This run uses the ASAP7 PDK with modified .lib files. The gates' delay, capacitance and power values were changed, so the results differ from those of the original ASAP7. The other PDK files (.lef, .gds, wire RC) are unchanged.

File: config.mk
export PLATFORM = asap7
export DESIGN_NAME = pc_sequencer
export DESIGN_NICKNAME = d
export VERILOG_FILES = /design/src/rtl/pc_pkg.sv /design/src/rtl/pc_next_calc.sv /design/src/rtl/pc_sequencer.sv
export SDC_FILE = /design/constraint.sdc
export NUM_CORES = 1
export LEC_CHECK = 0
export ABC_AREA = 1
export BC_NLDM_LIB_FILES = /design/modified/asap7sc7p5t_AO_RVT_FF_nldm_211120.lib /design/modified/asap7sc7p5t_INVBUF_RVT_FF_nldm_220122.lib /design/modified/asap7sc7p5t_OA_RVT_FF_nldm_211120.lib /design/modified/asap7sc7p5t_SIMPLE_RVT_FF_nldm_211120.lib /design/modified/asap7sc7p5t_SEQ_RVT_FF_nldm_220123.lib
export BUFFER_PORTS_ARGS = -buffer_cell BUFx2_ASAP7_75t_R
export CORE_MARGIN = 1
export CORE_UTILIZATION = 40
export CORNER = BC
export CTS_BUF_LIST = BUFx4_ASAP7_75t_R BUFx8_ASAP7_75t_R
export CTS_CLUSTER_SIZE = 10
export DETAILED_ROUTE_END_ITERATION = 8
export SYNTH_ARGS = -nofsm -noshare
export SYNTH_HDL_FRONTEND = slang
export SYNTH_SLANG_ARGS = --single-unit
File: constraint.sdc
# times in ps, capacitances in fF
create_clock -name clk -period 940 [get_ports clk]
set_input_delay 47 -clock clk [delete_from_list [all_inputs] [get_ports clk]]
set_output_delay 47 -clock clk [all_outputs]
set_load 0.5 [all_outputs]
File: src/rtl/pc_pkg.sv
// pc_pkg: shared definitions for the program-counter sequencer.
//   WORD          datapath width
//   OFFSET_SHIFT  byte-to-word shift applied to branch/jump offsets
//   RESET_PC_DEF  default text-segment entry point
//   HALT_PC_DEF   default end-of-program marker address
//   pc_state_e    sequencer states BOOT / RUN / HALT
//   low_bits_set  true when an address is not word aligned
package pc_pkg;

  localparam int WORD         = 32;
  localparam int OFFSET_SHIFT = 2;

  localparam logic [WORD-1:0] RESET_PC_DEF = 32'h0040_0020;
  localparam logic [WORD-1:0] HALT_PC_DEF  = 32'h0040_0104;

  typedef enum logic [1:0] {
    BOOT = 2'd0,
    RUN  = 2'd1,
    HALT = 2'd2
  } pc_state_e;

  function automatic logic low_bits_set(input logic [WORD-1:0] addr);
    return (addr[OFFSET_SHIFT-1:0] != 2'b00);
  endfunction

endpackage

File: src/rtl/pc_next_calc.sv
// pc_next_calc: purely combinational next-PC selection.
//   pc          in  32  current PC
//   branch_eq   in  1   beq in flight
//   branch_ne   in  1   bne in flight
//   zero        in  1   ALU zero flag
//   jump        in  1   j/jal in flight
//   jump_reg    in  1   jr in flight
//   immi        in  16  I-type immediate (word offset)
//   target      in  26  J-type target field
//   rs_value    in  32  jr target register value
//   next_pc     out 32  selected next PC (jr > j > taken branch > pc+4)
//   jr_misalign out 1   jr selected with a non-word-aligned register value
module pc_next_calc
  import pc_pkg::*;
(
  input  logic [WORD-1:0] pc,
  input  logic            branch_eq,
  input  logic            branch_ne,
  input  logic            zero,
  input  logic            jump,
  input  logic            jump_reg,
  input  logic [15:0]     immi,
  input  logic [25:0]     target,
  input  logic [WORD-1:0] rs_value,
  output logic [WORD-1:0] next_pc,
  output logic            jr_misalign
);

  logic [WORD-1:0] pc4_s;
  logic [WORD-1:0] br_tgt_s;
  logic [WORD-1:0] j_tgt_s;
  logic [WORD-1:0] jr_tgt_s;
  logic            taken_s;

  // Candidate targets; pc4 wraps silently at the top of the address space.
  always_comb begin
    pc4_s    = pc + 32'd4;
    br_tgt_s = pc4_s + {{14{immi[15]}}, immi, 2'b00};
    j_tgt_s  = {pc4_s[31:28], target, 2'b00};
    jr_tgt_s = {rs_value[31:2], 2'b00};
    taken_s  = (branch_eq & zero) | (branch_ne & ~zero);
  end

  // Priority mux: jr over j over taken branch over sequential.
  always_comb begin
    next_pc     = pc4_s;
    jr_misalign = 1'b0;
    if (jump_reg) begin
      next_pc     = jr_tgt_s;
      jr_misalign = low_bits_set(rs_value);
    end else if (jump) begin
      next_pc = j_tgt_s;
    end else if (taken_s) begin
      next_pc = br_tgt_s;
    end else begin
      next_pc = pc4_s;
    end
  end

endmodule

File: src/rtl/pc_sequencer.sv
// pc_sequencer: owns the PC register and BOOT/RUN/HALT sequencing.
//   clk       in  1   rising-edge clock
//   reset     in  1   synchronous active-high reset, dominates everything
//   stall     in  1   hold PC this cycle
//   halt_req  in  1   enter HALT at next edge (beats stall)
//   branch_eq/branch_ne/zero/jump/jump_reg  control and ALU flags
//   immi      in  16  I-type immediate
//   target    in  26  J-type target field
//   rs_value  in  32  jr target
//   PC        out 32  current fetch address
//   pc_valid  out 1   high only in RUN
//   halted    out 1   high in HALT
//   misalign  out 1   sticky: a jr target had nonzero low bits
module pc_sequencer
  import pc_pkg::*;
#(
  parameter logic [WORD-1:0] RESET_PC = RESET_PC_DEF,
  parameter logic [WORD-1:0] HALT_PC  = HALT_PC_DEF
) (
  input  logic            clk,
  input  logic            reset,
  input  logic            stall,
  input  logic            halt_req,
  input  logic            branch_eq,
  input  logic            branch_ne,
  input  logic            zero,
  input  logic            jump,
  input  logic            jump_reg,
  input  logic [15:0]     immi,
  input  logic [25:0]     target,
  input  logic [WORD-1:0] rs_value,
  output logic [WORD-1:0] PC,
  output logic            pc_valid,
  output logic            halted,
  output logic            misalign
);

  pc_state_e       state_q, state_d;
  logic [WORD-1:0] pc_q, pc_d;
  logic            misalign_q, misalign_d;
  logic            pc_valid_q, halted_q;
  logic [WORD-1:0] next_pc_s;
  logic            jr_misalign_s;

  pc_next_calc u_next (
    .pc          (pc_q),
    .branch_eq   (branch_eq),
    .branch_ne   (branch_ne),
    .zero        (zero),
    .jump        (jump),
    .jump_reg    (jump_reg),
    .immi        (immi),
    .target      (target),
    .rs_value    (rs_value),
    .next_pc     (next_pc_s),
    .jr_misalign (jr_misalign_s)
  );

  // Next-state logic. The edge that enters HALT does not advance PC, so
  // HALT_PC (or the PC at halt_req) is the value left frozen. Misalign only
  // accumulates on edges where PC actually advances in RUN.
  always_comb begin
    state_d    = state_q;
    pc_d       = pc_q;
    misalign_d = misalign_q;
    case (state_q)
      BOOT: begin
        state_d = RUN;
      end
      RUN: begin
        if (halt_req || (pc_q == HALT_PC)) begin
          state_d = HALT;
        end else if (!stall) begin
          pc_d       = next_pc_s;
          misalign_d = misalign_q | jr_misalign_s;
        end else begin
          pc_d = pc_q;
        end
      end
      HALT: begin
        state_d = HALT;
      end
      default: begin
        state_d = BOOT;
        pc_d    = RESET_PC;
      end
    endcase
  end

  // State, PC and status registers; status flags are decoded from the next state.
  always_ff @(posedge clk) begin
    if (reset) begin
      state_q    <= BOOT;
      pc_q       <= RESET_PC;
      misalign_q <= 1'b0;
      pc_valid_q <= 1'b0;
      halted_q   <= 1'b0;
    end else begin
      state_q    <= state_d;
      pc_q       <= pc_d;
      misalign_q <= misalign_d;
      pc_valid_q <= (state_d == RUN);
      halted_q   <= (state_d == HALT);
    end
  end

  assign PC       = pc_q;
  assign pc_valid = pc_valid_q;
  assign halted   = halted_q;
  assign misalign = misalign_q;

endmodule
File: asap7_excerpts/config.mk
# Some lines of asap7/config.mk
# A value set with ?= is a default, which the design's own settings replace.
export DONT_USE_CELLS          = *x1p*_ASAP7* *xp*_ASAP7*
export DONT_USE_CELLS          += SDF* ICG*
export PLACE_DENSITY ?= 0.60
export MIN_ROUTING_LAYER       ?= M2
export MIN_CLK_ROUTING_LAYER   ?= M4
export MAX_ROUTING_LAYER       ?= M7
File: asap7_excerpts/tech.lef
# Some lines of asap7/lef/asap7_tech_1x_201209.lef
LAYER M2
  TYPE ROUTING ;
  DIRECTION HORIZONTAL ;
  WIDTH 0.018 ;
  PITCH 0.045 0.036 ;
END M2
LAYER M3
  TYPE ROUTING ;
  DIRECTION VERTICAL ;
  PITCH 0.036 ;
  WIDTH 0.018 ;
END M3
LAYER M4
  TYPE ROUTING ;
  DIRECTION HORIZONTAL ;
  PITCH 0.048 ;
  WIDTH 0.024 ;
END M4
LAYER M5
  TYPE ROUTING ;
  DIRECTION VERTICAL ;
  PITCH 0.048 ;
  WIDTH 0.024 ;
END M5
LAYER M6
  TYPE ROUTING ;
  DIRECTION HORIZONTAL ;
  PITCH 0.064 ;
  WIDTH 0.032 ;
END M6
LAYER M7
  TYPE ROUTING ;
  DIRECTION VERTICAL ;
  PITCH 0.064 ;
  WIDTH 0.032 ;
  TYPE ROUTING ;
  DIRECTION VERTICAL ;
END M7
# Some lines of asap7/lef/asap7sc7p5t_28_R_1x_220121a.lef
SITE asap7sc7p5t
  CLASS CORE ;
  SIZE 0.054 BY 0.270 ;
END asap7sc7p5t
File: asap7_excerpts/setRC.tcl
# Some lines of asap7/setRC.tcl
# kohm/um and fF/um, for estimates until the routed wires are extracted.
set_layer_rc -layer M2 -resistance 4.62311E-02 -capacitance 1.84542E-01
set_layer_rc -layer M3 -resistance 3.63251E-02 -capacitance 1.53955E-01
set_layer_rc -layer M4 -resistance 2.03083E-02 -capacitance 1.89434E-01
set_layer_rc -layer M5 -resistance 1.93005E-02 -capacitance 1.71593E-01
set_layer_rc -layer M6 -resistance 1.18619E-02 -capacitance 1.76146E-01
set_layer_rc -layer M7 -resistance 1.25311E-02 -capacitance 1.47030E-01
set_wire_rc -signal -resistance 3.23151E-02 -capacitance 1.73323E-01
set_wire_rc -clock -resistance 5.13971E-02 -capacitance 1.44549E-01
File: asap7_excerpts/modified/cells.lib
/* modified .lib: these are not the original PDK's values */
/* Excerpt of the modified library that the flow read. Cells: for some kinds of gate, the type with
   the most instances after synthesis of the first run. Some cells of the worst setup path after
   synthesis of the first run are included. Delay tables are given for some arcs of that path, cut
   to the rows and columns near its slews and loads. Of an arc's conditions, only those that set its
   delay on the path are kept. The other tables are samples, cut to their first index points. All
   files have the units and conditions of the first. Everything else is left out. */
/* /design/modified/asap7sc7p5t_AO_RVT_FF_nldm_211120.lib (modified) */
library (asap7sc7p5t_AO_RVT_FF_nldm_211120) {
  delay_model : table_lookup;
  capacitive_load_unit (1,ff);
  leakage_power_unit : "1pW";
  time_unit : "1ps";
  voltage_unit : "1V";
  nom_voltage : 0.77;
  lu_table_template (delay_template_7x7_x1) {
    variable_1 : input_net_transition;
    variable_2 : total_output_net_capacitance;
  }
  power_lut_template (power_template_7x7_x1) {
    variable_1 : input_transition_time;
    variable_2 : total_output_net_capacitance;
  }
  cell (AOI21x1_ASAP7_75t_R) {
    area : 0.11664;
    leakage_power () {
      value : 67.8658;
    }
    pin (Y) {
      direction : output;
      function : "(!A1 * !B) + (!A2 * !B)";
      timing () {
        related_pin : "A1";
        timing_sense : negative_unate;
        timing_type : combinational;
        cell_rise (delay_template_7x7_x1) {
          index_1 ("40, 80");
          index_2 ("1.44, 2.88, 5.76");
          values ( \
            "22.0437, 29.5792, 42.4148", \
            "27.9791, 37.4106, 52.8572" \
          );
        }
      }
      internal_power () {
        related_pin : "B";
        when : "(!A1 * !A2)";
        rise_power (power_template_7x7_x1) {
          index_1 ("5, 10, 20");
          index_2 ("0.36, 0.72");
          values ( \
            "0.526176, 0.533923", \
            "0.517321, 0.521619", \
            "0.524198, 0.525735" \
          );
        }
      }
    }
    pin (A1) {
      direction : input;
      capacitance : 1.23979;
      rise_capacitance : 1.22328;
      fall_capacitance : 1.23979;
    }
    pin (A2) {
      direction : input;
      capacitance : 1.08977;
      rise_capacitance : 1.08884;
      fall_capacitance : 1.08977;
    }
    pin (B) {
      direction : input;
      capacitance : 1.24162;
      rise_capacitance : 1.24162;
      fall_capacitance : 1.23913;
    }
  }
}
/* /design/modified/asap7sc7p5t_INVBUF_RVT_FF_nldm_220122.lib (modified) */
library (asap7sc7p5t_INVBUF_RVT_FF_nldm_211120) {
  lu_table_template (delay_template_7x7_x1) {
    variable_1 : input_net_transition;
    variable_2 : total_output_net_capacitance;
  }
  cell (BUFx2_ASAP7_75t_R) {
    area : 0.0729;
    leakage_power () {
      value : 134.817;
    }
    pin (Y) {
      direction : output;
      function : "A";
      timing () {
        related_pin : "A";
        timing_sense : positive_unate;
        timing_type : combinational;
        cell_rise (delay_template_7x7_x1) {
          index_1 ("5, 10");
          index_2 ("1.44, 2.88, 5.76");
          values ( \
            "13.3463, 15.7516, 20.0168", \
            "14.95, 17.3492, 21.6169" \
          );
        }
      }
    }
    pin (A) {
      direction : input;
      capacitance : 0.600124;
      rise_capacitance : 0.600124;
      fall_capacitance : 0.599774;
    }
  }
  cell (INVx1_ASAP7_75t_R) {
    area : 0.04374;
    leakage_power () {
      value : 45.9888;
    }
    pin (Y) {
      direction : output;
      function : "!A";
      timing () {
        related_pin : "A";
        timing_sense : negative_unate;
        timing_type : combinational;
        cell_fall (delay_template_7x7_x1) {
          index_1 ("20, 40");
          index_2 ("0.72, 1.44");
          values ( \
            "8.03671, 10.973", \
            "10.0991, 14.058" \
          );
        }
      }
    }
    pin (A) {
      direction : input;
      capacitance : 0.916179;
      rise_capacitance : 0.916129;
      fall_capacitance : 0.916179;
    }
  }
}
/* /design/modified/asap7sc7p5t_OA_RVT_FF_nldm_211120.lib (modified) */
library (asap7sc7p5t_OA_RVT_FF_nldm_211120) {
  lu_table_template (delay_template_7x7_x1) {
    variable_1 : input_net_transition;
    variable_2 : total_output_net_capacitance;
  }
  cell (OA21x2_ASAP7_75t_R) {
    area : 0.10206;
    leakage_power () {
      value : 125.497;
    }
    pin (Y) {
      direction : output;
      function : "(A1 * B) + (A2 * B)";
    }
    pin (A1) {
      direction : input;
      capacitance : 0.834782;
      rise_capacitance : 0.823662;
      fall_capacitance : 0.834782;
    }
    pin (A2) {
      direction : input;
      capacitance : 0.875462;
      rise_capacitance : 0.875462;
      fall_capacitance : 0.875368;
    }
    pin (B) {
      direction : input;
      capacitance : 0.859033;
      rise_capacitance : 0.859033;
      fall_capacitance : 0.84949;
    }
  }
  cell (OAI21x1_ASAP7_75t_R) {
    area : 0.11664;
    pin (Y) {
      direction : output;
      function : "(!A1 * !A2) + (!B)";
      timing () {
        related_pin : "B";
        timing_sense : negative_unate;
        timing_type : combinational;
        when : "(!A1 * A2)";
        cell_fall (delay_template_7x7_x1) {
          index_1 ("20, 40, 80");
          index_2 ("1.44, 2.88, 5.76, 11.52");
          values ( \
            "19.2518, 24.9828, 34.747, 53.5493", \
            "24.2823, 31.7456, 43.9835, 63.6782", \
            "30.4553, 40.3609, 56.1744, 81.7683" \
          );
        }
      }
    }
    pin (A1) {
      direction : input;
      capacitance : 1.67293;
      rise_capacitance : 1.67293;
      fall_capacitance : 1.65364;
    }
    pin (A2) {
      direction : input;
      capacitance : 1.45654;
      rise_capacitance : 1.45477;
      fall_capacitance : 1.45654;
    }
    pin (B) {
      direction : input;
      capacitance : 1.8615;
      rise_capacitance : 1.86066;
      fall_capacitance : 1.8615;
    }
  }
}
/* /design/modified/asap7sc7p5t_SIMPLE_RVT_FF_nldm_211120.lib (modified) */
library (asap7sc7p5t_SIMPLE_RVT_FF_nldm_250407) {
  lu_table_template (delay_template_7x7) {
    variable_1 : input_net_transition;
    variable_2 : total_output_net_capacitance;
  }
  power_lut_template (power_template_7x7) {
    variable_1 : input_transition_time;
    variable_2 : total_output_net_capacitance;
  }
  cell (AND2x2_ASAP7_75t_R) {
    area : 0.08748;
    cell_leakage_power : 92.3034;
    leakage_power () {
      value : 92.3034;
    }
    pin (Y) {
      direction : output;
      function : "(A * B)";
    }
    pin (A) {
      direction : input;
      capacitance : 0.718219;
      rise_capacitance : 0.718219;
      fall_capacitance : 0.70388;
    }
    pin (B) {
      direction : input;
      capacitance : 0.732804;
      rise_capacitance : 0.731697;
      fall_capacitance : 0.732804;
    }
  }
  cell (AND3x4_ASAP7_75t_R) {
    area : 0.20412;
    pin (Y) {
      direction : output;
      function : "(A * B * C)";
      timing () {
        related_pin : "A";
        timing_sense : positive_unate;
        timing_type : combinational;
        cell_fall (delay_template_7x7) {
          index_1 ("10, 20");
          index_2 ("2.88, 5.76");
          values ( \
            "20.7236, 23.4462", \
            "24.4162, 27.1344" \
          );
        }
      }
    }
    pin (A) {
      direction : input;
      capacitance : 1.37828;
      rise_capacitance : 1.3757;
      fall_capacitance : 1.37828;
    }
    pin (B) {
      direction : input;
      capacitance : 1.3217;
      rise_capacitance : 1.3217;
      fall_capacitance : 1.28071;
    }
    pin (C) {
      direction : input;
      capacitance : 1.36676;
      rise_capacitance : 1.36676;
      fall_capacitance : 1.32436;
    }
  }
  cell (FAx1_ASAP7_75t_R) {
    area : 0.20412;
    cell_leakage_power : 139.613;
    leakage_power () {
      value : 139.613;
    }
    pin (CON) {
      direction : output;
      function : "(!A * !B) + (!A * !CI) + (!B * !CI)";
      timing () {
        related_pin : "A";
        timing_sense : negative_unate;
        timing_type : combinational;
        cell_rise (delay_template_7x7) {
          index_1 ("5, 10, 20");
          index_2 ("0.72, 1.44");
          values ( \
            "27.2494, 34.5824", \
            "29.8768, 37.2344", \
            "34.6829, 42.0402" \
          );
        }
      }
    }
    pin (SN) {
      direction : output;
      function : "(A * B * !CI) + (A * !B * CI) + (!A * B * CI) + (!A * !B * !CI)";
    }
    pin (A) {
      direction : input;
      capacitance : 1.92068;
      rise_capacitance : 1.92068;
      fall_capacitance : 1.91892;
    }
    pin (B) {
      direction : input;
      capacitance : 2.10746;
      rise_capacitance : 2.10439;
      fall_capacitance : 2.10746;
    }
    pin (CI) {
      direction : input;
      capacitance : 1.55221;
      rise_capacitance : 1.5501;
      fall_capacitance : 1.55221;
    }
  }
  cell (NAND2x1_ASAP7_75t_R) {
    area : 0.08748;
    cell_leakage_power : 57.688;
    leakage_power () {
      value : 57.688;
    }
    pin (Y) {
      direction : output;
      function : "(!A) + (!B)";
      timing () {
        related_pin : "A";
        timing_sense : negative_unate;
        timing_type : combinational;
        cell_rise (delay_template_7x7) {
          index_1 ("5, 10");
          index_2 ("0.72, 1.44, 2.88");
          values ( \
            "15.5099, 19.5144, 27.2986", \
            "18.788, 22.8164, 30.6536" \
          );
        }
      }
    }
    pin (A) {
      direction : input;
      capacitance : 1.02503;
      rise_capacitance : 1.02503;
      fall_capacitance : 0.993044;
    }
    pin (B) {
      direction : input;
      capacitance : 1.02652;
      rise_capacitance : 1.02499;
      fall_capacitance : 1.02652;
    }
  }
  cell (NOR2x1_ASAP7_75t_R) {
    area : 0.08748;
    cell_leakage_power : 49.5427;
    leakage_power () {
      value : 49.5427;
    }
    pin (Y) {
      direction : output;
      function : "(!A * !B)";
      internal_power () {
        related_pin : "B";
        rise_power (power_template_7x7) {
          index_1 ("5, 10, 20");
          index_2 ("0.72, 1.44");
          values ( \
            "0.54781, 0.56047", \
            "0.533735, 0.544234", \
            "0.531248, 0.536575" \
          );
        }
      }
    }
    pin (A) {
      direction : input;
      capacitance : 1.30733;
      rise_capacitance : 1.2633;
      fall_capacitance : 1.30733;
    }
    pin (B) {
      direction : input;
      capacitance : 1.32503;
      rise_capacitance : 1.32503;
      fall_capacitance : 1.32268;
    }
  }
  cell (NOR2x2_ASAP7_75t_R) {
    area : 0.1458;
    pin (Y) {
      direction : output;
      function : "(!A * !B)";
      timing () {
        related_pin : "B";
        timing_sense : negative_unate;
        timing_type : combinational;
        cell_fall (delay_template_7x7) {
          index_1 ("20, 40, 80, 160");
          index_2 ("1.44, 2.88, 5.76, 11.52");
          values ( \
            "12.5983, 16.2897, 22.203, 31.9774", \
            "15.8581, 20.6566, 28.3874, 40.5003", \
            "20.1946, 26.4981, 36.6924, 52.6748", \
            "26.0106, 34.308, 47.575, 68.7612" \
          );
        }
      }
    }
    pin (A) {
      direction : input;
      capacitance : 2.52997;
      rise_capacitance : 2.44654;
      fall_capacitance : 2.52997;
    }
    pin (B) {
      direction : input;
      capacitance : 2.6719;
      rise_capacitance : 2.6719;
      fall_capacitance : 2.66683;
    }
  }
  cell (OR2x2_ASAP7_75t_R) {
    area : 0.08748;
    cell_leakage_power : 130.295;
    leakage_power () {
      value : 130.295;
    }
    pin (Y) {
      direction : output;
      function : "(A) + (B)";
      timing () {
        related_pin : "A";
        timing_sense : positive_unate;
        timing_type : combinational;
        cell_rise (delay_template_7x7) {
          index_1 ("5, 10");
          index_2 ("1.44, 2.88, 5.76");
          values ( \
            "21.8541, 25.4577, 31.8104", \
            "24.2419, 27.8362, 34.2007" \
          );
        }
      }
    }
    pin (A) {
      direction : input;
      capacitance : 0.568378;
      rise_capacitance : 0.555896;
      fall_capacitance : 0.568378;
    }
    pin (B) {
      direction : input;
      capacitance : 0.566322;
      rise_capacitance : 0.566322;
      fall_capacitance : 0.565756;
    }
  }
  cell (TIELOx1_ASAP7_75t_R) {
    area : 0.04374;
    cell_leakage_power : 1.81676;
    leakage_power () {
      value : 1.81676;
    }
    pin (L) {
      direction : output;
      function : "0";
    }
  }
  cell (XOR2x2_ASAP7_75t_R) {
    area : 0.16038;
    cell_leakage_power : 239.734;
    leakage_power () {
      value : 239.734;
    }
    pin (Y) {
      direction : output;
      function : "(A * !B) + (!A * B)";
      timing () {
        related_pin : "A";
        timing_sense : non_unate;
        timing_type : combinational;
        cell_fall (delay_template_7x7) {
          index_1 ("10, 20, 40");
          index_2 ("1.44, 2.88, 5.76");
          values ( \
            "32.8611, 37.0332, 43.8942", \
            "38.0225, 42.1727, 49.029", \
            "46.7547, 51.0328, 58.0013" \
          );
        }
      }
    }
    pin (A) {
      direction : input;
      capacitance : 0.946035;
      rise_capacitance : 0.872783;
      fall_capacitance : 0.946035;
    }
    pin (B) {
      direction : input;
      capacitance : 1.02765;
      rise_capacitance : 1.02765;
      fall_capacitance : 1.02144;
    }
  }
}
/* /design/modified/asap7sc7p5t_SEQ_RVT_FF_nldm_220123.lib (modified) */
library (asap7sc7p5t_SEQ_RVT_FF_nldm_220123) {
  lu_table_template (delay_template_7x7) {
    variable_1 : input_net_transition;
    variable_2 : total_output_net_capacitance;
  }
  power_lut_template (passive_power_template_7x1) {
    variable_1 : input_transition_time;
  }
  cell (DFFHQNx1_ASAP7_75t_R) {
    area : 0.2916;
    leakage_power () {
      value : 229.061;
    }
    pin (QN) {
      direction : output;
      function : "IQN";
      timing () {
        related_pin : "CLK";
        timing_sense : non_unate;
        timing_type : rising_edge;
        cell_rise (delay_template_7x7) {
          index_1 ("5, 10");
          index_2 ("2.88, 5.76, 11.52, 23.04");
          values ( \
            "63.374, 76.9578, 100.736, 146.041", \
            "65.6676, 79.2819, 103.079, 148.367" \
          );
        }
      }
    }
    pin (CLK) {
      direction : input;
      capacitance : 0.495909;
      rise_capacitance : 0.491577;
      fall_capacitance : 0.495909;
      internal_power () {
        when : "(!D * !QN)";
        fall_power (passive_power_template_7x1) {
          index_1 ("5, 10, 20");
          values ( \
            "1.2336, 1.22364, 1.21478" \
          );
        }
      }
    }
    pin (D) {
      direction : input;
      capacitance : 0.590282;
      rise_capacitance : 0.590282;
      fall_capacitance : 0.588293;
    }
    ff (IQN,IQNN) {
      clocked_on : "CLK";
      next_state : "!D";
    }
  }
}
# results with the modified .lib
Yosys cells after proc, flatten, opt, wreduce, memory -nomap -nowiden
Index checks and enable logic that the tools add are counted.
{"block": "word_totals", "out_inout_bits": 35, "regBits": 37, "inputBits": 83, "word_cells": 37}
{"block": "op_classes", "add_sub_neg": 2, "n_eq_ne": 7, "muxes": 9, "reduce_logical": 6, "bitwise": 8}
{"operator": "$mux 32", "count": 5}
{"operator": "$pmux 32 s2", "count": 1}
{"operator": "$add 32x3->32 const B", "count": 1}
{"operator": "$add 32x32->32", "count": 1}
{"operator": "$eq 32x23->1 const B", "count": 1}
{"operator": "$pmux 2 s3", "count": 1}
{"operator": "$reduce_and 3->1", "count": 2}
{"operator": "$eq 2x1->1 const B", "count": 2}
{"operator": "$eq 2x2->1 const B", "count": 2}
{"operator": "$ne 2x2->1 const B", "count": 2}
{"operator": "$not 1->1", "count": 4}
{"operator": "$and 1x1->1", "count": 2}
{"operator": "$logic_not 2->1", "count": 1}
{"operator": "$mux 2", "count": 1}
{"operator": "$or 1x1->1", "count": 2}
{"operator": "$reduce_bool 2->1", "count": 1}
{"operator": "$reduce_or 2->1", "count": 1}
{"operator": "$logic_or 1x1->1", "count": 1}
{"operator": "$mux 1", "count": 1}

Longest topological paths before layout
Gate-level depths: netlist of the first run.
{"block": "depth", "word_depth": 9, "ltp_mapped": 21, "mapped_depth_nobuf": 20}

Modules after synthesis
A second synthesis of the first run with hierarchy kept.
{"block": "unflattened", "cells_unflattened": 960, "area_unflattened_um2": 96.476}
{"mod": "pc_next_calc", "seq_area_each_um2": 0.000, "n_inst": 1, "cells_per_inst": 712, "area_each_um2": 69.065}
{"mod": "pc_sequencer", "seq_area_each_um2": 10.206, "n_inst": 1, "cells_per_inst": 248, "area_each_um2": 27.410}

Worst setup path before layout of the first run
Ideal clock, no wire load.
{"block": "synth_timing", "kind": "register to register", "startpoint": "register pc_q[3], in the netlist PC[3]", "endpoint": "register pc_q[30], in the netlist PC[30]", "synth_period_minus_slack_ps": 522.5, "path_buffers": 0, "stages_incl_launch_ff": 17, "setup_time_ps": 19.0, "setup_slack_ps": 417.5, "t_arrival_ps": 503.5, "t_required_ps": 921.0, "cell_sequence": "DFFHQNx1 > NOR2x2 > AND2x4 > AND3x4 > XOR2x2 > XOR2x2 > AND2x4 > AOI21x1 > OAI21x1 > AOI21x1 > NOR2x1 > NOR2x1 > AOI21x1 > AOI21x1 > INVx1 > AOI21x1 > NOR2x2"}
{"block": "synth_via", "elab_chain_len": 8, "word_cells_on_any_way": 12, "classes_between": "2 x add/sub; 2 x eq/ne; 6 x mux; 2 x reduce/logical"}
{"item": "start, declared", "line_no": "pc_sequencer.sv:39", "source": "logic [WORD-1:0] pc_q, pc_d;"}
{"item": "start signal, assigned", "line_no": "pc_sequencer.sv:100", "source": "pc_q <= pc_d;"}
{"item": "$add 32x3->32", "line_no": "pc_next_calc.sv:37", "source": "pc4_s = pc + 32'd4;"}
{"item": "$add 32x32->32", "line_no": "pc_next_calc.sv:38", "source": "br_tgt_s = pc4_s + {{14{immi[15]}}, immi, 2'b00};"}
{"item": "$mux 32", "line_no": "pc_next_calc.sv:53", "source": "end else if (taken_s) begin"}
{"item": "$mux 32", "line_no": "pc_next_calc.sv:51", "source": "end else if (jump) begin"}
{"item": "$mux 32", "line_no": "pc_next_calc.sv:48", "source": "if (jump_reg) begin"}
{"item": "$mux 32", "line_no": "pc_sequencer.sv:73", "source": "end else if (!stall) begin"}
{"item": "$mux 32", "line_no": "pc_sequencer.sv:71", "source": "if (halt_req || (pc_q == HALT_PC)) begin"}
{"item": "$pmux 32 s2", "line_no": "pc_sequencer.sv:66", "source": "case (state_q)"}
Parallel ways exist; a longest one is shown, timed or not. The select of a mux whose other input is x is not followed.
A chain may end at the register's enable or synchronous reset.

Worst setup path after layout of the first run
{"block": "layout_timing", "startpoint": "register pc_q[2], in the netlist PC[2]", "endpoint": "register pc_q[31], in the netlist PC[31]"}
Same word-level chain as after synthesis.

The excerpt's cells in the synthesized netlist of the first run
{"lib_cell": "INVx1", "count": 150, "area_um2": 6.561}
{"lib_cell": "AOI21x1", "count": 134, "area_um2": 15.630}
{"lib_cell": "NOR2x1", "count": 90, "area_um2": 7.873}
{"lib_cell": "AND2x2", "count": 65, "area_um2": 5.686}
{"lib_cell": "OA21x2", "count": 64, "area_um2": 6.532}
{"lib_cell": "NAND2x1", "count": 38, "area_um2": 3.324}
{"lib_cell": "OAI21x1", "count": 35, "area_um2": 4.082}
{"lib_cell": "DFFHQNx1", "count": 33, "area_um2": 9.623}
{"lib_cell": "BUFx2", "count": 33, "area_um2": 2.406}
{"lib_cell": "XOR2x2", "count": 23, "area_um2": 3.689}
{"lib_cell": "NOR2x2", "count": 11, "area_um2": 1.604}
{"lib_cell": "AND3x4", "count": 4, "area_um2": 0.816}
{"lib_cell": "OR2x2", "count": 4, "area_um2": 0.350}
{"lib_cell": "FAx1", "count": 1, "area_um2": 0.204}
{"lib_cell": "TIELOx1", "count": 1, "area_um2": 0.044}
{"lib_cell": "other types (24)", "count": 168, "area_um2": 18.240}
{"lib_cell": "all cells", "count": 854, "area_um2": 86.664}

Worst setup path after synthesis of the first run, arc by arc
Ideal clock, no wire load.
{"block": "synth_launch", "kind": "register to register", "launch_clock_arrival_ps": 0.0}
{"lib_cell": "DFFHQNx1", "arc": "CLK -> QN", "edge_in_out": "rise -> rise", "input_slew_ps": 0.0, "fanout": 4, "load_fF": 5.81, "arc_delay_ps": 74.9, "t_out_ps": 74.9}
{"lib_cell": "NOR2x2", "arc": "B -> Y", "edge_in_out": "rise -> fall", "input_slew_ps": 63.0, "fanout": 8, "load_fF": 9.19, "arc_delay_ps": 41.7, "t_out_ps": 116.6}
{"lib_cell": "AND2x4", "arc": "A -> Y", "edge_in_out": "fall -> fall", "input_slew_ps": 51.2, "fanout": 7, "load_fF": 9.09, "arc_delay_ps": 34.5, "t_out_ps": 151.1}
{"lib_cell": "AND3x4", "arc": "A -> Y", "edge_in_out": "fall -> fall", "input_slew_ps": 17.5, "fanout": 4, "load_fF": 3.66, "arc_delay_ps": 24.2, "t_out_ps": 175.3}
{"lib_cell": "XOR2x2", "arc": "A -> Y", "edge_in_out": "fall -> rise", "input_slew_ps": 11.5, "fanout": 4, "load_fF": 3.84, "arc_delay_ps": 47.8, "t_out_ps": 223.1}
{"lib_cell": "XOR2x2", "arc": "A -> Y", "edge_in_out": "rise -> fall", "input_slew_ps": 26.0, "fanout": 4, "load_fF": 3.93, "arc_delay_ps": 47.3, "t_out_ps": 270.4}
{"lib_cell": "AND2x4", "arc": "A -> Y", "edge_in_out": "fall -> fall", "input_slew_ps": 24.0, "fanout": 3, "load_fF": 3.85, "arc_delay_ps": 23.4, "t_out_ps": 293.8}
{"lib_cell": "AOI21x1", "arc": "A2 -> Y", "edge_in_out": "fall -> rise", "input_slew_ps": 9.6, "fanout": 2, "load_fF": 2.59, "arc_delay_ps": 20.4, "t_out_ps": 314.2}
{"lib_cell": "OAI21x1", "arc": "B -> Y", "edge_in_out": "rise -> fall", "input_slew_ps": 39.4, "fanout": 3, "load_fF": 3.31, "arc_delay_ps": 33.3, "t_out_ps": 347.5}
{"lib_cell": "AOI21x1", "arc": "A1 -> Y", "edge_in_out": "fall -> rise", "input_slew_ps": 42.7, "fanout": 3, "load_fF": 3.74, "arc_delay_ps": 34.0, "t_out_ps": 381.5}
{"lib_cell": "NOR2x1", "arc": "B -> Y", "edge_in_out": "rise -> fall", "input_slew_ps": 46.3, "fanout": 2, "load_fF": 2.78, "arc_delay_ps": 28.9, "t_out_ps": 410.5}
{"lib_cell": "NOR2x1", "arc": "B -> Y", "edge_in_out": "fall -> rise", "input_slew_ps": 34.3, "fanout": 1, "load_fF": 1.09, "arc_delay_ps": 17.7, "t_out_ps": 428.2}
{"lib_cell": "AOI21x1", "arc": "A2 -> Y", "edge_in_out": "rise -> fall", "input_slew_ps": 22.9, "fanout": 1, "load_fF": 1.09, "arc_delay_ps": 14.3, "t_out_ps": 442.5}
{"lib_cell": "AOI21x1", "arc": "A2 -> Y", "edge_in_out": "fall -> rise", "input_slew_ps": 21.5, "fanout": 1, "load_fF": 0.92, "arc_delay_ps": 17.2, "t_out_ps": 459.6}
{"lib_cell": "INVx1", "arc": "A -> Y", "edge_in_out": "rise -> fall", "input_slew_ps": 20.9, "fanout": 1, "load_fF": 1.09, "arc_delay_ps": 9.7, "t_out_ps": 469.3}
{"lib_cell": "AOI21x1", "arc": "A2 -> Y", "edge_in_out": "fall -> rise", "input_slew_ps": 11.4, "fanout": 1, "load_fF": 2.67, "arc_delay_ps": 21.4, "t_out_ps": 490.7}
{"lib_cell": "NOR2x2", "arc": "B -> Y", "edge_in_out": "rise -> fall", "input_slew_ps": 38.0, "fanout": 1, "load_fF": 0.59, "arc_delay_ps": 12.8, "t_out_ps": 503.5}
{"block": "synth_capture", "t_arrival_ps": 503.5, "t_required_ps": 921.0, "setup_slack_ps": 417.5}

# results with the modified .lib
==> results.toml, run 1 <==
[global_route]
grt_max_degree = 35
grt_pass1_vias = 6878
grt_first_pass_wirelength_um = 3555
overflow = 0
globalRouteTotalUtil = 0.09931

[synthesis]
ys.flop_type = "DFFHQNx1"
synth_warnings = 1
seq_area_frac_synth = 0.1110
synth_cells = 854
synthDistinctLibCells = 39
synth-compound-area-share = 0.3797
synth_comb_area_leader = "compound AO/OA/AOI/OAI gates"
synthArstFlopShare = 0
synthAdderAreaFrac = 0.002355
synth_top_cell_area_share = 0.1803
postSynthAreaPerCell_sq_um = 0.1015
yosys.area.top_type = "AOI21x1"
yosys_register_bits = 33
synth_commonest_cells = "INVx1, AOI21x1, NOR2x1"
synth-xor-area-share = 0.05956
synth_area_leaders = "AOI21x1, DFFHQNx1, NOR2x1, INVx1, OA21x2"
synth_simple_gate_area_frac = 0.3326
synth.most_common_cell = "INVx1"
synth_area_sq_um = 86.66

[die]
start_util = 0.4047
die_w_um = 16.72
coreArea_sq_um = 214.2
die-area_sq_um = 279.5
rows = 54
dieHeight_um = 16.72
ios = 118

[drt]
drt_iter0_markers = 107
wire_per_inst_um = 2.194
ant_nets = 0
via_count = 7419
drt_first_pass_iters = 3
drc = 0
wirelength_um = 2306
viasPerCell = 7.059

[clock_network]
clk_pin_slew_worst_paths_ps = 18
cts_setup_buffers = 0
cts_made_buffers = 5
clkSinkCount = 33
cts_resized = 0
root_buffer = "BUFx4"
ctsHtreeMaxLevel = 2
cts_tree = "done"
hold_buffers = 0
cts_buffer_depth = 2
insertion_delay_ps = 44

[placement]
place_ws_ps = 352.5
dp_hpwl_um = 1910
port-buffer-count = 115
gp_congestion = 0.6165

[pwr]
p_leak_nw = 73.11
p_total_mw = 0.2545
ir_drop_uv = 775.1
power_density_nw_per_um2 = 2649

[final_layout]
seq_area_sq_um = 9.623
fillers = 1265
nets = 1026
multi_input_area_sq_um = 67.10
area_growth_syn_to_layout_pct = 10.85
layout-drive-gt1-share = 0.3499
diodes = 0

[sta]
finalSetupTns_ps = 0
worst_slack_ps = 338.5
post-route-min-period_ps = 601.5
tightestPinTransition_ps = 216.2
final_max_slew_viol_count = 0
rsz0062_at_grt = "false"
relSlewSlack = 0.3244
finalHoldViolCount = 0
fmaxAchievable_mhz = 1663
final.period_utilization = 0.6399
final-setup-viol-count = 0
finClkSkew_ps = 2.830

[setup_path]
crit_type = "reg2reg"
cp_max_fo = 8
startpoint_type = "register"
worst_ep_arrival_time_ps = 630
crit_path_end_kind = "register"
worstPathRequired_ps = 968

[hold_path]
holdCritPathClass = "in2reg"

[outcome]
status = "finished, final reports clean"

[flow_run]
max-cap-violations = 0
==> power by group <==
group,total [mW],internal [mW],switching [mW]
combinational,0.121,0.0583,0.0624
clock,0.0361,0.0154,0.0207
sequential,0.0977,0.0944,0.00332
total,0.255,0.168,0.0864
==> worst paths after layout <==
kind / endpoint / cells past startpoint / startpoint / slack, ps
setup reg to reg: PC[31] / 17 / PC[2] / 339
setup / recovery: PC[31] / 17 / PC[2] / 339
hold reg to reg: misalign / 2 / misalign / 74
hold / removal: PC[10] / 4 / target[8] / 41
==> layer usage <==
layer	routed length, um	part of all wire	global-route usage
M4	178	0.077	0.02304
M5	49	0.021	0.01519
M3	1170	0.51	0.2144
M7	0	0	0
M2	907	0.39	0.2241
M6	0	0	0
==> sequential cells by signal, summed over array words and instances (netlist names) <==
signal	count
PC	30
misalign	1
pc_valid	1
state_q	1
==> stage by stage <==
step                      hold WS (ps)  cell area [sq um]  cells  utilization
final                            41.34              96.07   1051       0.4486
after global routing             40.37              96.07   1051       0.4486
after CTS                        41.29              96.07   1051       0.4486
after detailed placement         73.45              95.37   1043       0.4453
after global placement           73.55              95.37   1043       0.4453
after floorplan                  57.25              86.71    855            -
==> placed cells by master (no fill, tap or decap), types with 23 or more instances in the layout <==
cell,Yosys,final
INVx1,150,150
OAI21x1,35,35
BUFx2,33,115
AND3x1,45,45
AOI21x1,134,134
NAND2x1,38,38
DFFHQNx1,33,33
XOR2x2,23,23
NOR2x1,90,90
OA21x2,64,64
AND2x2,65,65
AO21x1,48,48
==> layout make-up <==
cell class,count,share of cell area
Inverter,155,0.07133
Tap cell,108,0.03278
Sequential cell,33,0.1002
Multi-Input combinational cell,628,0.6984
Tie cell,2,0.0009106
Timing Repair Buffer,117,0.08909
Clock inverter,3,0.001973
Clock buffer,5,0.005312
==> critical path: stages, from the launching register on <==
cell	delay, ps
DFFHQNx1	99
NOR2x2	55
AND2x4	39
AND3x4	27
AND3x1	33
AND2x2	31
INVx1	10
AOI21x1	15
NOR2x1	48
AOI21x1	34
NAND2x1	42
OAI21x1	21
AOI21x1	25
XOR2x1	32
AOI21x1	19
AOI21x1	23
INVx1	11
AOI21x1	14
==> kinds of logic (layout without fill, tap and decap cells) <==
logic type,count (synthesis),count (layout)
fa+ha+maj,1,1
compound gates,297,297
xor+xnor,32,32
buf+inv,192,280
simple gates,298,298
other cells,1,2
flops,33,33
Note: power is estimated with default switching activity, not from simulation.
==> run 2, diff against run 1 <==
ABC_AREA = 0   (was 1)
clock period = 500 ps   (was 940 ps; I/O delays follow)
# results with the modified .lib
==> run 2 against run 1 <==
Effect of this change:
- the flow now finishes with violations (setup timing)
- critical path type unchanged
- via count increased by 16%
- largest cell class unchanged
- worst setup slack lost 420 ps
- non-clock buffer count grew 206
- global-route usage is 0.94 points higher
- flip-flop and latch count did not move
- register-to-register slack got worse by 420 ps
- combinational power rose by 97%
- first-iteration DRC count increased by 77%
- cell area rose by 19%
- die area is 0.37% higher
- clock power grew 110%
==> results.toml, run 2 <==
[synthesis]
synth_area_leaders = "DFFHQNx1, XNOR2x2, AO21x1, BUFx2, OR3x1"
synth_top_cell_area_share = 0.1106
synth_cells = 799
synth_area_sq_um = 87.03
yosys_register_bits = 33
synth.most_common_cell = "INVx1"
synth_warnings = 1
synthDistinctLibCells = 43
seq_area_frac_synth = 0.1106
synth_commonest_cells = "INVx1, AO21x1, BUFx2"
ys.flop_type = "DFFHQNx1"
yosys.area.top_type = "DFFHQNx1"
postSynthAreaPerCell_sq_um = 0.1089
synthArstFlopShare = 0

[placement]
gp_congestion = 0.6037
port-buffer-count = 115
place_ws_ps = -98.58
dp_hpwl_um = 2093

[final_layout]
layout-drive-gt1-share = 0.5450
fillers = 1251
largest_reg_flops = 30
layout_commonest_cell = "BUFx3"
nets = 1149
area_growth_syn_to_layout_pct = 31.68
final_cell_mix = "BUFx3, BUFx2, INVx1, AO21x1, XNOR2x2"
diodes = 0

[sta]
hold_ws_ps = 11.43
finalHoldViolCount = 0
tightestPinTransition_ps = 171.3
worst_slack_ps = -81.04
fmaxAchievable_mhz = 1721
post-route-min-period_ps = 581.0
final_max_slew_viol_count = 0
finClkSkew_ps = 3.055
final-setup-viol-count = 24
final.period_utilization = 1.162
rsz0062_at_grt = "true"
relSlewSlack = 0.4645

[hold_path]
holdPathStages = 2
holdCritPathClass = "in2reg"

[setup_path]
crit_type = "reg2reg"
worstPathRequired_ps = 526
worst_ep_arrival_time_ps = 607
startpoint_type = "register"
cp_max_fo = 3
crit_path_end_kind = "register"
rr_worst_depth = 13

[die]
dieHeight_um = 16.75
die_w_um = 16.75
die-area_sq_um = 280.6
start_util = 0.4064
coreArea_sq_um = 214.2
rows = 54
ios = 118

[clock_network]
cts_buffer_depth = 2
cts_tree = "done"
cts_made_buffers = 5
clkSinkCount = 33
clk_pin_slew_worst_paths_ps = 19
root_buffer = "BUFx4"
insertion_delay_ps = 45
ctsHtreeMaxLevel = 2

[outcome]
status = "finished with violations"
violations = "setup timing"

[global_route]
grt_first_pass_wirelength_um = 3934
globalRouteTotalUtil = 0.1087
grt_pass1_vias = 7840
overflow = 0
grt_max_degree = 40

[pwr]
power_density_nw_per_um2 = 4312
ir_drop_uv = 1603
p_leak_nw = 119.1
p_total_mw = 0.4941

[drt]
drc = 0
wirelength_um = 2616
drt_iter0_markers = 189
ant_nets = 0
viasPerCell = 7.353
via_count = 8633
drt_first_pass_iters = 4
wire_per_inst_um = 2.228

[flow_run]
max-cap-violations = 0
## run 2: changes by cell type after synthesis, moves of 20 or more
cell,before,now
AOI21x1,134,26
BUFx2,33,60
AND2x2,65,45
OR3x1,2,47
NOR2x1,90,30
INVx1,150,82
XNOR2x2,7,55
OR2x2,4,30
AO21x1,48,75
OA21x2,64,36
## run 2: kinds of logic after synthesis
kind of cell	share of synthesized area
compound gates	0.3404
xor+xnor	0.1200
flops	0.1106
simple gates	0.3197
other cells	0.0005026
buf+inv	0.09750
fa+ha+maj	0.01139
## run 2: area by class of cell
cell class,count,area [sq um],area share
clock buffers,6,0.6853,0.005980
clock inverters,2,0.1312,0.001145
inverters,82,3.601,0.03142
multi-input cells,618,70.00,0.6108
repair buffers,323,27.31,0.2383
tie cells,2,0.08748,0.0007634
well taps,108,3.149,0.02748
flip-flops and latches,33,9.637,0.08410
## run 2: worst paths after layout
| kind | startpoint | to | slack [ps] |
|---|---|---|---|
| max | PC[3] | PC[29] | -81 |
| min | reset | PC[16] | 11 |
| max reg2reg | PC[3] | PC[29] | -81 |
| min reg2reg | PC[28] | PC[28] | 61 |
## run 2: critical path: stages, from the launching register on
cell and delay (ps):
DFFHQNx1 65, BUFx3 22, OR5x1 47, OR3x1 45, OR4x1 50, OR4x1 54, XNOR2x1 34, OR3x1 35
OR4x1 38, OA21x2 25, OR3x1 37, OR3x2 42, OA211x2 48, AOI211x1 17
## run 2: what timing repair did
action / CTS / global route
setup buffers: 23 / 13
cloned: 0 / 0
gates resized for setup: 17 / 6
endpoints found under the setup margin: 24 / 25
hold buffers: 0 / 0
hold endpoints to repair: 0 / 0
pin swaps: 83 / 44
## run 2: power breakdown
| group | internal (mW) | total (mW) | switching [mW] |
|---|---|---|---|
| Clock | 0.0376 | 0.0771 | 0.0395 |
| Sequential | 0.176 | 0.179 | 0.00317 |
| Combinational | 0.134 | 0.238 | 0.103 |
## run 2: routing by layer
metal / up-vias / routed length [um] / global-route usage
M7: - / 0 / 0
M2: 4657 / 985 / 0.2545
M1: 3383 / - / -
M4: 71 / 270 / 0.02461
M3: 522 / 1290 / 0.2263
M6: 0 / 0 / 0
M5: 0 / 70 / 0.01930
## run 2: stage by stage
step                      instance area, sq um  utilization  std cells  TNS [ps]
after floorplan                          87.64            -        800     -1031
after global placement                   109.4       0.5110       1130     -1335
after detailed placement                 109.4       0.5110       1130     -1391
after CTS                                113.1       0.5283       1161     -1281
after global routing                     114.6       0.5351       1174     -1581
final                                    114.6       0.5351       1174     -1305
==> run 3, diff against run 2 <==
CORE_ASPECT_RATIO = 1.1   (was not set)
SETUP_SLACK_MARGIN = 5.0   (was not set)
# results with the modified .lib
==> run 3 against run 2 <==
Effect of this change:
- the run still ends with setup timing unresolved
- flip-flop and latch count unchanged
- hold slack better by 2.9 ps
- fmax about the same
- sequential share of layout area about the same
- clock power up 7.5%
- cell area down 0.41%
- register-to-register slack about the same
- routed wire length up 2.4%
==> results.toml, run 3 (synthesized netlist as in run 2, its figures left out) <==
[drt]
viasPerCell = 7.424
drc = 0
drt_iter0_markers = 181
wire_per_inst_um = 2.287
drt_first_pass_iters = 4
via_count = 8693
wirelength_um = 2678
ant_nets = 0

[placement]
dp.cells = 1137
port-buffer-count = 115
gp_congestion = 0.6049
dp_hpwl_um = 2119
place_ws_ps = -91.15
placed_cell_area_sq_um = 109.8

[setup_path]
cp_max_fo = 3
crit_type = "reg2reg"
worst_ep_arrival_time_ps = 622
crit_path_end_kind = "register"
worstPathRequired_ps = 542
startpoint_type = "register"

[die]
dieHeight_um = 17.47
ios = 118
die_w_um = 16.06
die-area_sq_um = 280.6
coreArea_sq_um = 211.5
start_util = 0.4115
rows = 56

[final_layout]
diodes = 0
layout_commonest_cell = "BUFx3"
nets = 1142
largest_reg_flops = 30
layout-drive-gt1-share = 0.5420
area_growth_syn_to_layout_pct = 31.14
fillers = 1225
final_cell_mix = "BUFx3, BUFx2, INVx1, AO21x1, XNOR2x2"
final_cell_area_sq_um = 114.1
layout.cells.non_filler = 1171

[sta]
fmaxAchievable_mhz = 1723
final.period_utilization = 1.161
finalHoldViolCount = 0
finalSetupTns_ps = -1300
tightestPinTransition_ps = 172.2
relSlewSlack = 0.4620
final-setup-viol-count = 24
finClkSkew_ps = 2.891
post-route-min-period_ps = 580.5
worst_slack_ps = -80.53
rsz0062_at_grt = "true"
hold_ws_ps = 14.29
final_max_slew_viol_count = 0

[clock_network]
hold_buffers = 0
clkSinkCount = 33
clk_pin_slew_worst_paths_ps = 17
cts_buffer_depth = 2
cts_made_buffers = 5
ctsHtreeMaxLevel = 2
cts_tree = "done"
root_buffer = "BUFx4"
insertion_delay_ps = 44

[global_route]
overflow = 0
grt_pass1_vias = 7812
grt_first_pass_wirelength_um = 4044
grt_max_degree = 45
globalRouteTotalUtil = 0.1122

[outcome]
violations = "setup timing"
status = "finished with violations"

[pwr]
ir_drop_uv = 1212
p_leak_nw = 117.2
power_density_nw_per_um2 = 4409

[flow_run]
max-cap-violations = 0

[hold_path]
holdCritPathClass = "in2reg"
## run 3: path summary, 6_finish.rpt
kind	to	cells after the start	from	slack, ps
max	PC[18]	14	PC[2]	-81
min	PC[17]	2	reset	14
min reg2reg	PC[12]	2	PC[12]	74
max reg2reg	PC[18]	14	PC[2]	-81
## run 3: final cells by class
class	count	area, sq um	area share
repair buffers	316	26.64	0.2334
clock buffers	7	0.8602	0.007537
clock inverters	1	0.05832	0.0005110
multi-input cells	618	69.97	0.6131
flip-flops and latches	33	9.637	0.08444
tie cells	2	0.08748	0.0007665
well taps	112	3.266	0.02862
inverters	82	3.616	0.03168
## run 3: timing repair
| action | in CTS | in global routing |
|---|---|---|
| setup endpoints to repair | 25 | 25 |
| pin swaps | 69 | 48 |
| setup buffers | 14 | 12 |
| resized for setup | 13 | 10 |
## run 3: metal layers
| layer | share of wire | routed length (um) | up-vias | global-route usage |
|---|---|---|---|---|
| M1 | - | - | 3370 | - |
| M3 | 0.51 | 1367 | 511 | 0.2444 |
| M2 | 0.37 | 999 | 4737 | 0.2552 |
| M5 | 0.023 | 62 | 0 | 0.01718 |
| M6 | 0 | 0 | 0 | 0 |
| M7 | 0 | 0 | - | 0 |
| M4 | 0.093 | 249 | 75 | 0.02215 |
## run 3: power by group
group          switching [mW]  internal [mW]
Sequential            0.00315          0.176
Combinational           0.105          0.136
Clock                  0.0372         0.0456
Total                   0.145          0.358
## run 3: through the flow
stage / utilization / total power, mW
3_3_place_gp: 0.5192 / 0.4172
6_report: 0.5397 / 0.5032
4_1_cts: 0.5327 / 0.4968
5_1_grt: 0.5397 / 0.5132
2_1_floorplan: - / 0.3586
3_5_place_dp: 0.5192 / 0.4172
## run 3: critical path, stage by stage (launching register included)
cell and delay [ps]:
DFFHQNx1 61, BUFx3 19, XNOR2x2 45, FAx1 49, AO22x1 45, OA211x2 36, AO221x1 34, AO22x2 31
AO21x2 29, AO221x1 45, OR2x2 31, OA21x2 28, XNOR2x2 42, AO222x2 46, AO32x1 36
